`config.mk`:
```
export PLATFORM = asap7
export DESIGN_NAME = mem_dma_engine
export DESIGN_NICKNAME = d
export VERILOG_FILES = /design/src/rtl/mem_dma_engine.sv
export SDC_FILE = /design/constraint.sdc
export NUM_CORES = 1
export LEC_CHECK = 0
export BUFFER_PORTS_ARGS = -buffer_cell BUFx2_ASAP7_75t_R
export CAP_MARGIN = 20
export CORE_ASPECT_RATIO = 2
export CORE_MARGIN = 1
export CORE_UTILIZATION = 50
export CORNER = BC
export DETAILED_ROUTE_END_ITERATION = 8
export GPL_TIMING_DRIVEN = 0
export PLACE_DENSITY = 0.74
export SLEW_MARGIN = 20
export SYNTH_ARGS = -nofsm -noshare
export SYNTH_HDL_FRONTEND = slang
export SYNTH_SLANG_ARGS = --single-unit
```
`constraint.sdc`:
```
# times in ps, capacitances in fF
create_clock -name clk -period 440 [get_ports clk]
set_input_delay 22 -clock clk [delete_from_list [all_inputs] [get_ports clk]]
set_output_delay 22 -clock clk [all_outputs]
set_load 10 [all_outputs]
```
`src/rtl/mem_dma_engine.sv`:
```
// Purpose : DMA initiator on the DataMemory port; copies a block (src->dst) or fills a block with one byte.
// Latency : copy N bytes = 3N+1 cycles start->done, fill N bytes = N+1, len=0 -> 1 cycle.
// Backpr. : none; start is accepted only in IDLE, abort cancels an active transfer on the next edge.
//
// Ports:
//   clk, rst                      clock, synchronous active-high reset
//   start, op, src, dst, len,     launch request and transfer descriptor (captured on accepted start)
//   fill_val
//   abort                         cancel the active transfer
//   busy, done, aborted, count    status: port owned, normal-completion pulse, cancel pulse, bytes written
//   mem_read, mem_write,          DataMemory initiator side (rdata valid one cycle after mem_read)
//   mem_addr, mem_wdata, mem_rdata
module mem_dma_engine #(
  parameter int ADDR_W = 8,
  parameter int DATA_W = 8,
  parameter int LEN_W  = ADDR_W + 1
) (
  input  logic              clk,
  input  logic              rst,
  input  logic              start,
  input  logic              op,
  input  logic [ADDR_W-1:0] src,
  input  logic [ADDR_W-1:0] dst,
  input  logic [LEN_W-1:0]  len,
  input  logic [DATA_W-1:0] fill_val,
  input  logic              abort,
  output logic              busy,
  output logic              done,
  output logic              aborted,
  output logic [LEN_W-1:0]  count,
  output logic              mem_read,
  output logic              mem_write,
  output logic [ADDR_W-1:0] mem_addr,
  output logic [DATA_W-1:0] mem_wdata,
  input  logic [DATA_W-1:0] mem_rdata
);

  typedef enum logic [2:0] {
    S_IDLE = 3'd0,
    S_RD   = 3'd1,
    S_CAP  = 3'd2,
    S_WR   = 3'd3,
    S_FILL = 3'd4,
    S_FIN  = 3'd5
  } state_t;

  state_t            state, state_n;
  logic [ADDR_W-1:0] src_q, dst_q;
  logic [LEN_W-1:0]  len_q, count_q;
  logic [DATA_W-1:0] fill_q, data_q;
  logic [ADDR_W-1:0] addr_q, addr_c;
  logic [DATA_W-1:0] wdata_q, wdata_c;
  logic              aborted_q;
  logic              count_inc;
  logic              last_byte;
  logic [ADDR_W-1:0] offset;

  // Offset truncates to the address width so src+i / dst+i wrap naturally.
  assign offset    = count_q[ADDR_W-1:0];
  assign last_byte = ((count_q + LEN_W'(1)) == len_q);

  always_comb begin
    state_n   = state;
    busy      = 1'b0;
    done      = 1'b0;
    mem_read  = 1'b0;
    mem_write = 1'b0;
    count_inc = 1'b0;
    // Address and write data hold their last driven values outside active cycles.
    addr_c    = addr_q;
    wdata_c   = wdata_q;

    case (state)
      S_IDLE: begin
        if (start) begin
          if (len == '0)  state_n = S_FIN;
          else if (op)    state_n = S_FILL;
          else            state_n = S_RD;
        end
      end
      S_RD: begin
        busy     = 1'b1;
        mem_read = 1'b1;
        addr_c   = src_q + offset;
        state_n  = S_CAP;
      end
      S_CAP: begin
        busy    = 1'b1;
        state_n = S_WR;
      end
      S_WR: begin
        busy      = 1'b1;
        mem_write = 1'b1;
        addr_c    = dst_q + offset;
        wdata_c   = data_q;
        count_inc = 1'b1;
        state_n   = last_byte ? S_FIN : S_RD;
      end
      S_FILL: begin
        busy      = 1'b1;
        mem_write = 1'b1;
        addr_c    = dst_q + offset;
        wdata_c   = fill_q;
        count_inc = 1'b1;
        state_n   = last_byte ? S_FIN : S_FILL;
      end
      S_FIN: begin
        done    = 1'b1;
        state_n = S_IDLE;
      end
      default: state_n = S_IDLE;
    endcase

    // Abort only redirects the next state; the write of this cycle still happens.
    if (busy && abort) state_n = S_IDLE;
  end

  always_ff @(posedge clk) begin
    if (rst) begin
      state     <= S_IDLE;
      src_q     <= '0;
      dst_q     <= '0;
      len_q     <= '0;
      fill_q    <= '0;
      data_q    <= '0;
      count_q   <= '0;
      addr_q    <= '0;
      wdata_q   <= '0;
      aborted_q <= 1'b0;
    end else begin
      state     <= state_n;
      addr_q    <= addr_c;
      wdata_q   <= wdata_c;
      aborted_q <= busy & abort;
      if (state == S_IDLE && start) begin
        src_q   <= src;
        dst_q   <= dst;
        len_q   <= len;
        fill_q  <= fill_val;
        count_q <= '0;
      end else if (count_inc) begin
        count_q <= count_q + LEN_W'(1);
      end
      if (state == S_CAP) data_q <= mem_rdata;
    end
  end

  assign aborted   = aborted_q;
  assign count     = count_q;
  assign mem_addr  = addr_c;
  assign mem_wdata = wdata_c;

endmodule

```
Word-level counts from Yosys, hierarchy flattened
Index checks and enable logic that the tools add are counted.
{"block": "totals", "reg_bits": 70, "elab_cells": 41, "in_bits": 46}
{"block": "op_classes", "n_reduce_logical": 8, "n_addsub": 3, "n_eq_ne": 7, "bitwise": 1, "muxes": 12}
{"cell": "$pmux W8 S2", "n": 2}
{"cell": "$add A8 B8 Y8", "n": 2}
{"cell": "$pmux W3 S5", "n": 1}
{"cell": "$mux W3", "n": 4}
{"cell": "$add A9 B1 Y9 const B", "n": 1}
{"cell": "$eq A9 B9 Y1", "n": 1}
{"cell": "$logic_not A9 Y1", "n": 1}
{"cell": "$eq A3 B2 Y1 const B", "n": 2}
{"cell": "$eq A3 B3 Y1 const B", "n": 2}
{"cell": "$reduce_or A2 Y1", "n": 3}
{"cell": "$mux W1", "n": 5}
{"cell": "$reduce_or A4 Y1", "n": 1}
{"cell": "$eq A3 B1 Y1 const B", "n": 1}
{"cell": "$logic_not A3 Y1", "n": 1}
{"cell": "$logic_and A1 B1 Y1", "n": 2}
{"cell": "$ne A2 B2 Y1 const B", "n": 1}
{"cell": "$and A1 B1 Y1", "n": 1}

Longest topological paths before layout
Gate-level depths: netlist of the first run.
{"block": "depth", "ltp_word": 5, "depth_mapped": 11, "ltp_nobuf": 8}

Worst setup path after synthesis of the first run
No wires, ideal clock.
{"block": "synth_timing", "path_kind": "reg2out", "startpoint": "register count_q[0], in the netlist count[0]", "endpoint": "output mem_addr[6]", "path_stages_with_launch": 10, "n_path_buf": 1, "arrival_ps": 277.0, "t_required_ps": 418.0, "path_slack_ps": 141.0, "cell_sequence": "DFFHQNx1 BUFx3 INVx1 AND5x1 AO21x1 FAx1 MAJx2 OAI21x1 AND4x1 OR3x1"}
{"block": "synth_between", "elab_chain_len": 2}
{"element": "start, declared", "line_no": "49", "source": "logic [LEN_W-1:0] len_q, count_q;"}
{"element": "start signal, assigned", "line_no": "142", "source": "count_q <= count_q + LEN_W'(1);"}
{"element": "$add A8 B8 Y8, on equally long branches", "line_no": "84, 94, 102"}
{"element": "$pmux W8 S2 (*)", "line_no": "73", "source": "case (state)"}
{"element": "end, declared", "line_no": "33", "source": "output logic [ADDR_W-1:0] mem_addr,"}
Mark *: on every way between the ends. The rest lies on a longest branch, timed or not.

Worst setup path in the final report of the first run
{"block": "layout_timing", "startpoint": "register state[0]", "endpoint": "output mem_addr[7]"}
{"block": "layout_between", "elab_chain_len": 3}
{"element": "start, declared", "line_no": "47", "source": "state_t state, state_n;"}
{"element": "start signal, assigned", "line_no": "131", "source": "state <= state_n;"}
{"element": "$eq A3 B3 Y1 or $eq A3 B2 Y1 (tied branches)", "line_no": "73"}
{"element": "$reduce_or A2 Y1 (no line)"}
{"element": "$pmux W8 S2 (*)", "line_no": "73"}
Marked as above.

==> results of run 1 <==
## logic make-up (layout without fill, tap and decap cells)
group | Yosys count | in the layout
compound gates | 104 | 104
buf+inv | 63 | 199
fa+ha+maj | 8 | 8
xor+xnor | 23 | 23
flops | 70 | 70
simple gates | 152 | 152
## stage by stage
step	total power, mW	instance area [um2]
2_1_floorplan	0.5037	55.68
3_3_place_gp	0.5438	64.30
3_5_place_dp	0.5457	64.30
4_1_cts	0.7532	69.69
5_1_grt	0.7684	69.69
6_report	0.7524	69.69
## area by class of cell
type | count | area share (%)
multi-input combinational | 287 | 44.60
sequential | 70 | 29.29
timing repair buffer | 120 | 12.55
tap | 108 | 4.519
buffer | 32 | 3.912
clock buffer | 12 | 2.448
inverter | 31 | 2.092
clock inverter | 4 | 0.5858
## final timing paths
| check | startpoint | end | slack [ps] | cells after the start |
|---|---|---|---|---|
| worst min register to register | wdata_q[6] | wdata_q[6] | 46 | 2 |
| worst max-delay path | state[0] | mem_addr[7] | 83 | 9 |
| worst min-delay path | rst | addr_q[4] | 1 | 4 |
| worst max register to register | state[0] | addr_q[6] | 168 | 9 |
## placed cells by master, fill, tap and decap left out, drive strengths merged
cell,n
OR3,14
BUF,164
AOI22,2
AO31,1
OA31,1
AO221,1
XNOR2,23
FA,1
OAI21,11
AOI21,6
OA22,9
OR5,1
OR4,8
OR2,6
AND3,14
MAJ,7
INV,35
AO211,2
AO21,18
AND4,10
AND5,5
OA21,3
OA211,47
AND2,26
NOR2,10
DFFHQN,70
NAND2,58
AOI211,3
## registers in the layout, summed over array words and instances (netlist names)
register and count:
len_q 9, wdata_q 8, addr_q 8, count 9, aborted 1, src_q 8
dst_q 8, state 3, data_q 8, fill_q 8
## report_power, final
part           total (mW)  switching [mW]  internal, mW  leakage (nW)
sequential          0.297          0.0210         0.276          11.4
combinational       0.249           0.136         0.113          32.5
clock               0.207          0.0997         0.107          1.78
## cell usage after synthesis
master and count:
DFFHQNx1 70, NAND2x1 58, OA211x2 47, INVx1 27, AND2x2 26, BUFx2 25
XNOR2x2 23, AO21x1 18, AND3x1 14, OR3x1 14, OAI21x1 11, AND4x1 10
NOR2x1 10, OA22x2 9, OR4x1 8, MAJx2 7, AOI21x1 6, OR2x2 6
AND5x1 5, BUFx3 4, AOI211x1 3, OA21x2 3, AO211x2 2, AOI22x1 2
BUFx6f 2, INVx2 2, AO221x1 1, AO31x2 1, BUFx12f 1, FAx1 1
INVx3 1, INVx4 1, OA31x2 1, OR5x1 1
## worst max-delay path, cell delays in order (launching register included)
cell,delay (ps)
DFFHQNx1,55
INVx2,18
BUFx3,24
AND4x1,28
AOI211x1,16
OR4x1,36
OA211x2,27
OR4x1,28
OA211x2,27
BUFx2,26
## metal layers
layer  track usage [%]  share of wire (%)
M7                   0                  0
M6                   0                  0
M5               4.100                5.1
M4               2.761                6.7
M3               24.47                 58
M2               16.46                 30
==> results.ini, run 1 <==
[status]
status = completed

[global_routing]
grt_pass1_wl_um = 1993
gr-total-overflow = 0
first_global_vias = 4341
grt_start_max_net_pins = 14
track_usage_pct = 9.998

[worst_setup_path]
crit_path_end_kind = primary output
critical_path_arrival_ps = 335
critPathKind = reg -> out
timing.critical_path.fanout_max = 10
required_ps = 418
cp-start-kind = register

[job]
maxCapViolations = 0

[final_layout]
multi_input_area_um2 = 31.08
final_nets = 598
syn_to_final_growth_pct = 25.16
drive_gt1_share_pct = 53.42
fin_cells = 664
final-seq-area_um2 = 20.41
nFillCells = 590
utilization_pct = 64.61
antenna_cells = 0

[power_and_ir_drop]
p_leak_nw = 45.63
power_density_nw_per_um2 = 10800
ir_worst_vdd_mv = 2.724

[yosys]
netlist_instances = 420
yosysWarnings = 1
yosysTopAreaCell = DFFHQNx1
synth_nets = 467
synth_compound_area_share_pct = 22.52
synth.area.top_cells = DFFHQNx1 37%, OA211x2 9.8%, NAND2x1 9.1%, XNOR2x2 6.6%, AND2x2 4.1%
synth_fa_ha_area_share_pct = 2.016
synth.top_cell.area_share_pct = 36.66
syn_area_um2 = 55.68
ys_ff_latch = 70
ys_types = 34
synth_comb_area_leader = simple AND/OR/NAND/NOR gates
avgSynthCellArea_um2 = 0.1326
synth_xor_area_share_pct = 6.625
ys_seq_area_share_pct = 36.66
synthSimpleGateAreaFrac_pct = 24.67

[route]
avgViaCountPerCell = 6.486
dr_total_vias = 4307
route.detailed.drc = 0
totalWireLength_um = 1276
dr_wl_m3_um = 737
avgRoutedWirePerCell_um = 1.922
drtIter0Drc = 68
dr_wl_m4_um = 85
dr.pass1.iters = 3
ant_nets = 0
wl_m2_um = 388

[clock_network]
cts_setup_buffers = 0
cts_resized = 0
cts_tree = built
cts_buffers = 9
clock_path_buffers = 2
cts_root_buf = BUFx4
clk_latency_ps = 48
numClockSinks = 70
h-tree-depth = 3
clk_pin_slew_worst_paths_ps = 19
hold_buffers = 45

[die]
die_h_um = 16.92
design.core.area_um2 = 107.9
placementRows = 54
chipWidth_um = 9.461
ios = 76
dieArea_um2 = 160.1
initial_utilization_pct = 51.62

[sta]
period_share_pct = 81.20
hold_violations = 0
fmax_mhz = 2799
setup_tns_ps = 0
fin_ws_ps = 82.71
fin_hold_ws_ps = 1.111
rsz0062_at_grt = false
setup_viol = 0
slew_viol_final = 0
skew_ps = 2.934
slew_headroom_pct = 85.74
fin_crit_ps = 357.3
tightest_slew_ps = 45.63

[placement]
dp_hpwl_um = 1003
place_ws_ps = 138.1
place_inst = 603
gp_congestion = 0.5903
port_buffers = 75

[hold_path]
hp-class = in -> reg

(Power assumes the default switching activity.)
==> run 2, diff against run 1 <==
- PLACE_DENSITY: 0.74 -> 0.76
- clock period: 440 -> 320 ps (I/O delays scaled with it)
==> run 2 against run 1 <==
Compared with the run above: the run now ends with setup timing unresolved; core utilization up 4.4 points; largest cell class unchanged; largest power group unchanged; combinational power is 51% higher; critical endpoint unchanged; sequential share of layout area decreased by 1.8 points; hold slack improved by 1.6 ps; die area did not move; power is 41% higher; global-route usage up 0.79 points; register-to-register slack got worse by 110 ps; non-clock buffer count is 54 higher; first-iteration DRC count decreased by 22%.
==> results.ini, run 2 (same netlist as run 1, synthesis figures left out) <==
[die]
design.core.area_um2 = 107.9  ; unchanged
initial_utilization_pct = 51.62  ; unchanged
placementRows = 54  ; unchanged
dieArea_um2 = 160.1  ; unchanged
die_h_um = 16.92  ; unchanged
chipWidth_um = 9.461  ; unchanged
ios = 76  ; unchanged

[final_layout]
mostFrequentLayoutCells = 178 x BUFx2, 68 x DFFHQNx1, 57 x NAND2x1
drive_gt1_share_pct = 58.20  ; +4.8 points
final_common_cell = BUFx2
syn_to_final_growth_pct = 33.65
final_nets = 652  ; +9.0%
antenna_cells = 0  ; unchanged
nFillCells = 568  ; -3.7%
fin_cells = 718  ; +8.1%

[worst_setup_path]
cp-start-kind = register
critPathKind = reg -> out
reg2reg_from = state[0]
r2r_end = addr_q[2]
crit_path_end_kind = primary output
r2r_setup_slack_ps = 60  ; -108 ps
rr_worst_depth = 11  ; +2
critPathMaxStageDelay_ps = 47  ; -8 ps
required_ps = 304  ; -114 ps
critical_path_arrival_ps = 306  ; -29 ps
crit_chain = BUFx6f -> OR3x1 -> BUFx6f -> BUFx12f -> AO21x1 -> MAJx2 -> OA211x2 -> OR4x1 -> OA211x2 -> BUFx6f
cpMostUsedCell = BUFx6f
timing.critical_path.fanout_max = 8  ; -2
critPathSlowestCell = DFFHQNx2

[power_and_ir_drop]
power_density_nw_per_um2 = 14230  ; +32%
pwr-share-seq_pct = 38.4  ; -1.0 points
p_sw_uw = 352.4  ; +37%
combinationalPowerShare_pct = 35.6  ; +2.5 points
clockPowerShare_pct = 25.9  ; -1.6 points
swShare_pct = 33.29  ; -0.88 points
internal_power_uw = 706.3  ; +43%
p_total_mw = 1.059  ; +41%
p_leak_nw = 50.02  ; +9.6%
ir_worst_vdd_mv = 3.914  ; +44%

[route]
dr_total_vias = 4567  ; +6.0%
route.detailed.drc = 0  ; unchanged
dr_wl_m4_um = 99  ; +16%
avgRoutedWirePerCell_um = 1.889  ; -1.7%
avgViaCountPerCell = 6.361  ; -1.9%
totalWireLength_um = 1356  ; +6.3%
dr_wl_m3_um = 792  ; +7.5%
drtIter0Drc = 53  ; -22%
ant_nets = 0  ; unchanged
wl_m2_um = 397  ; +2.3%
dr.pass1.iters = 4  ; +1

[sta]
fin_ws_ps = -1.994  ; -84.71 ps
fin_crit_ps = 322.0
setup_tns_ps = -1.994  ; -1.994 ps
rsz0062_at_grt = true
fmax_mhz = 3106
setup_viol = 1  ; +1
period_share_pct = 100.6
hold_violations = 0  ; unchanged
tightest_slew_ps = 45.71  ; +0.07843 ps
slew_viol_final = 0  ; unchanged
skew_ps = 2.932  ; -0.002130 ps
slew_headroom_pct = 85.72  ; about the same

[placement]
place_ws_ps = 24.28  ; -113.8 ps
gp_congestion = 0.5926  ; +0.39%
dp_hpwl_um = 1012  ; +0.85%
port_buffers = 75  ; unchanged
place_inst = 603  ; unchanged

[clock_network]
h-tree-depth = 3  ; unchanged
cts_buffers = 9  ; unchanged
clock_path_buffers = 2  ; unchanged
cts_root_buf = BUFx4
cts_tree = built
clk_pin_slew_worst_paths_ps = 18  ; about the same
numClockSinks = 70  ; unchanged
clk_latency_ps = 47  ; about the same

[global_routing]
first_global_vias = 4636  ; +6.8%
track_usage_pct = 10.79  ; +0.79 points
grt_start_max_net_pins = 13  ; -1
grt_pass1_wl_um = 2147  ; +7.7%
gr-total-overflow = 0  ; unchanged

[status]
violations = setup timing
status = finished with violations

[hold_path]
holdPathEnd = len_q[4]
min_delay_path_depth = 3  ; -1
min-delay-start = len[4]
hp-class = in -> reg

[job]
maxCapViolations = 0  ; unchanged

-- run 2: stage by stage --
stage | area (um2) | util (%) | hold WS [ps]
final | 74.42 | 68.99 | 2.676
after global routing | 74.42 | 68.99 | 0.6063
after CTS | 73.42 | 68.07 | 0.01515
after detailed placement | 64.30 | 59.61 | 25.59
after global placement | 64.30 | 59.61 | 25.38
after floorplan | 55.68 | - | 11.26
-- run 2: power by group through the flow --
stage / Sequential [mW] / Clock (mW) / Combinational (mW)
after floorplan: 0.416 / 0 / 0.277
after global placement: 0.419 / 0 / 0.327
after detailed placement: 0.420 / 0 / 0.331
after CTS: 0.407 / 0.274 / 0.368
after global routing: 0.408 / 0.285 / 0.390
final: 0.407 / 0.275 / 0.377
-- run 2: what timing repair did --
item / 4_1_cts / 5_1_grt
setup endpoints to repair: 5 / 10
gates resized for setup: 17 / 9
hold endpoints to repair: 43 / 7
cloned: 0 / 0
hold buffers: 78 / 7
setup buffers: 12 / 2
pin swaps: 8 / 7
-- run 2: worst max-delay path by stage --
stage	start	endpoint
after floorplan	count[0]	mem_addr[6]
after global placement	state[0]	mem_addr[7]
after detailed placement	state[0]	mem_addr[7]
after CTS	state[0]	mem_addr[2]
after global routing	state[1]	mem_addr[7]
final	state[0]	mem_addr[7]
-- run 2: worst max-delay path, delay by kind of cell (launching register included) --
kind                       cells  cell delay (ps)
and+or+nand+nor                2               48
buffers and inverters          4               65
adders and majority gates      1               23
AOI/OAI and AO/OA              3               73
DFF                            1               47
-- run 2: routing by layer --
| metal | vias to the layer above | share of wire, % | track usage [%] |
|---|---|---|---|
| M1 | 1829 | - | - |
| M2 | 2423 | 29 | 17.76 |
| M3 | 251 | 58 | 26.88 |
| M4 | 64 | 7.3 | 2.890 |
| M5 | 0 | 5.0 | 3.840 |
| M6 | 0 | 0 | 0 |
| M7 | - | 0 | 0 |
-- run 2: area by class of cell --
cell class	count	area [um2]	share of cell area, %
tap	108	3.149	4.232
clock buffer	13	1.779	2.390
sequential	70	20.44	27.47
multi-input combinational	287	31.14	41.85
buffer	32	2.843	3.821
timing repair buffer	174	13.33	17.91
clock inverter	3	0.2624	0.3527
inverter	31	1.473	1.979
==> run 3, diff against run 2 <==
- CAP_MARGIN: 20 -> default
- CORE_UTILIZATION: 50 -> 45
- PLACE_DENSITY: 0.76 -> default
- PLACE_DENSITY_LB_ADDON: default -> 0.05
==> run 3 against run 2 <==
Compared with the run above: the run still ends with setup timing unresolved; combinational power down 1%; first-iteration DRC count fell by 3.8%; via count is 0.79% lower; critical path depth decreased by 1; register-to-register slack lost 3 ps; die area grew 9.2%; critical endpoint unchanged; largest cell class unchanged.
==> results.ini, run 3 (same netlist as run 1, synthesis figures left out) <==
[sta]
slew_headroom_pct = 85.23  ; -0.49 points
tightest_slew_ps = 47.26  ; +1.556 ps
fmax_mhz = 3084  ; -0.69%
setup_viol = 2  ; +1
rsz0062_at_grt = true
period_share_pct = 101.3  ; +0.70 points
slew_viol_final = 0  ; unchanged
fin_ws_ps = -4.232  ; -2.238 ps
hold_violations = 0  ; unchanged
fin_crit_ps = 324.2  ; +2.238 ps
skew_ps = 3.279  ; +0.3465 ps

[hold_path]
hp-class = in -> reg

[global_routing]
grt_pass1_wl_um = 2155  ; +0.37%
gr-total-overflow = 0  ; unchanged
grt_start_max_net_pins = 14  ; +1
track_usage_pct = 9.722  ; -1.1 points
first_global_vias = 4642  ; +0.13%

[die]
dieArea_um2 = 174.9  ; +9.2%
die_h_um = 17.73  ; +4.8%
chipWidth_um = 9.865  ; +4.3%
ios = 76  ; unchanged
initial_utilization_pct = 46.21  ; -5.4 points
design.core.area_um2 = 120.5  ; +12%
placementRows = 57  ; +5.6%

[power_and_ir_drop]
ir_worst_vdd_mv = 3.730  ; -4.7%
swShare_pct = 34.50  ; +1.2 points
p_sw_uw = 358.6  ; +1.8%
p_leak_nw = 49.51  ; -1.0%
power_density_nw_per_um2 = 13990  ; -1.7%
pwr-share-seq_pct = 39.1  ; +0.7 points
internal_power_uw = 680.6  ; -3.6%
clockPowerShare_pct = 25.1  ; -0.8 points
combinationalPowerShare_pct = 35.8  ; +0.2 points

[status]
status = finished with violations
violations = setup timing

[placement]
gp_congestion = 0.5633  ; -4.9%
dp_hpwl_um = 1035  ; +2.4%
place_inst = 609  ; +1.0%
place_ws_ps = 26.45  ; +2.173 ps
placed_area_um2 = 64.47  ; +0.27%
port_buffers = 75  ; unchanged

[final_layout]
multi_input_area_um2 = 31.08  ; -0.19%
mostFrequentLayoutCells = 182 x BUFx2, 68 x DFFHQNx1, 58 x NAND2x1
final_nets = 653  ; +0.15%
drive_gt1_share_pct = 58.10  ; -0.095 points
nFillCells = 711  ; +25%
fin_cells = 725  ; +0.97%
utilization_pct = 61.65  ; -7.3 points
postLayoutCellArea_um2 = 74.29  ; -0.18%
final-seq-area_um2 = 20.44  ; unchanged
antenna_cells = 0  ; unchanged
syn_to_final_growth_pct = 33.41
final_common_cell = BUFx2

[clock_network]
clk_latency_ps = 48  ; about the same
cts_buffers = 9  ; unchanged
cts_tree = built
cts_root_buf = BUFx4
h-tree-depth = 3  ; unchanged
numClockSinks = 70  ; unchanged
clk_pin_slew_worst_paths_ps = 20  ; +2 ps
clock_path_buffers = 2  ; unchanged

[worst_setup_path]
endpoint = mem_addr[7]
critical_path_arrival_ps = 308  ; +2 ps
critPathKind = reg -> out
timing.critical_path.fanout_max = 8  ; unchanged
startpoint = state[0]
required_ps = 304  ; about the same
crit_path_end_kind = primary output
r2r_end = addr_q[2]
r2r_setup_slack_ps = 58  ; -3 ps
rr_worst_depth = 11  ; unchanged
cp-start-kind = register
reg2reg_from = state[0]

[route]
route.detailed.drc = 0  ; unchanged
ant_nets = 0  ; unchanged
totalWireLength_um = 1349  ; -0.52%
avgRoutedWirePerCell_um = 1.861  ; -1.5%
dr_total_vias = 4531  ; -0.79%
drtIter0Drc = 51  ; -3.8%
dr.pass1.iters = 4  ; unchanged
avgViaCountPerCell = 6.250  ; -1.7%

[job]
maxCapViolations = 0  ; unchanged

==> run 3: what timing repair did <==
item	CTS	global route
hold buffers	87	0
gates resized for setup	18	1
setup buffers	12	1
gates cloned	0	0
pin swaps	6	3
endpoints found under the hold margin	43	0
setup endpoints to repair	5	5
==> run 3: routing by layer <==
metal	GRT usage [%]	routed length, um
M7	0	0
M6	0	0
M5	3.936	67
M4	2.436	69
M3	23.68	778
M2	16.34	434
==> run 3: how the worst min path moves through the flow <==
stage | start | end | slack (ps) | cells past startpoint
6_report | abort | aborted | 4 | 4
5_1_grt | abort | aborted | 3 | 4
4_1_cts | abort | aborted | 2 | 4
3_5_place_dp | rst | addr_q[4] | 27 | 2
3_3_place_gp | rst | addr_q[4] | 27 | 2
2_1_floorplan | rst | addr_q[4] | 11 | 1
==> run 3: area by class of cell <==
class / count / share of cell area [%]
Buffer: 32 / 3.788
Clock buffer: 11 / 1.923
Clock inverter: 5 / 0.6477
Inverter: 31 / 1.982
Multi-Input combinational cell: 287 / 41.84
Sequential cell: 70 / 27.52
Tap cell: 114 / 4.475
Timing Repair Buffer: 175 / 17.82
==> run 3: critical path, stage by stage (launching register included) <==
cell and delay, ps:
DFFHQNx2 48, BUFx3 17, OR3x1 21, BUFx6f 17, AO21x1 24, OR4x1 32, OA211x2 27, OR4x1 28
OA211x2 28, BUFx6f 17
==> run 3: power groups by stage <==
stage / registers (mW) / clock network, mW / logic [mW]
after floorplan: 0.416 / 0 / 0.277
after global placement: 0.421 / 0 / 0.330
after detailed placement: 0.421 / 0 / 0.331
after CTS: 0.407 / 0.262 / 0.372
after global routing: 0.409 / 0.272 / 0.387
final: 0.407 / 0.260 / 0.372
==> run 3: metrics by stage <==
step	TNS (ps)	hold WS [ps]	power [mW]
after floorplan	0	11.26	0.6926
final	-5.540	3.879	1.039
after global routing	-32.90	2.626	1.068
after detailed placement	0	26.85	0.7520
after CTS	-5.335	2.404	1.042
after global placement	0	26.51	0.7502
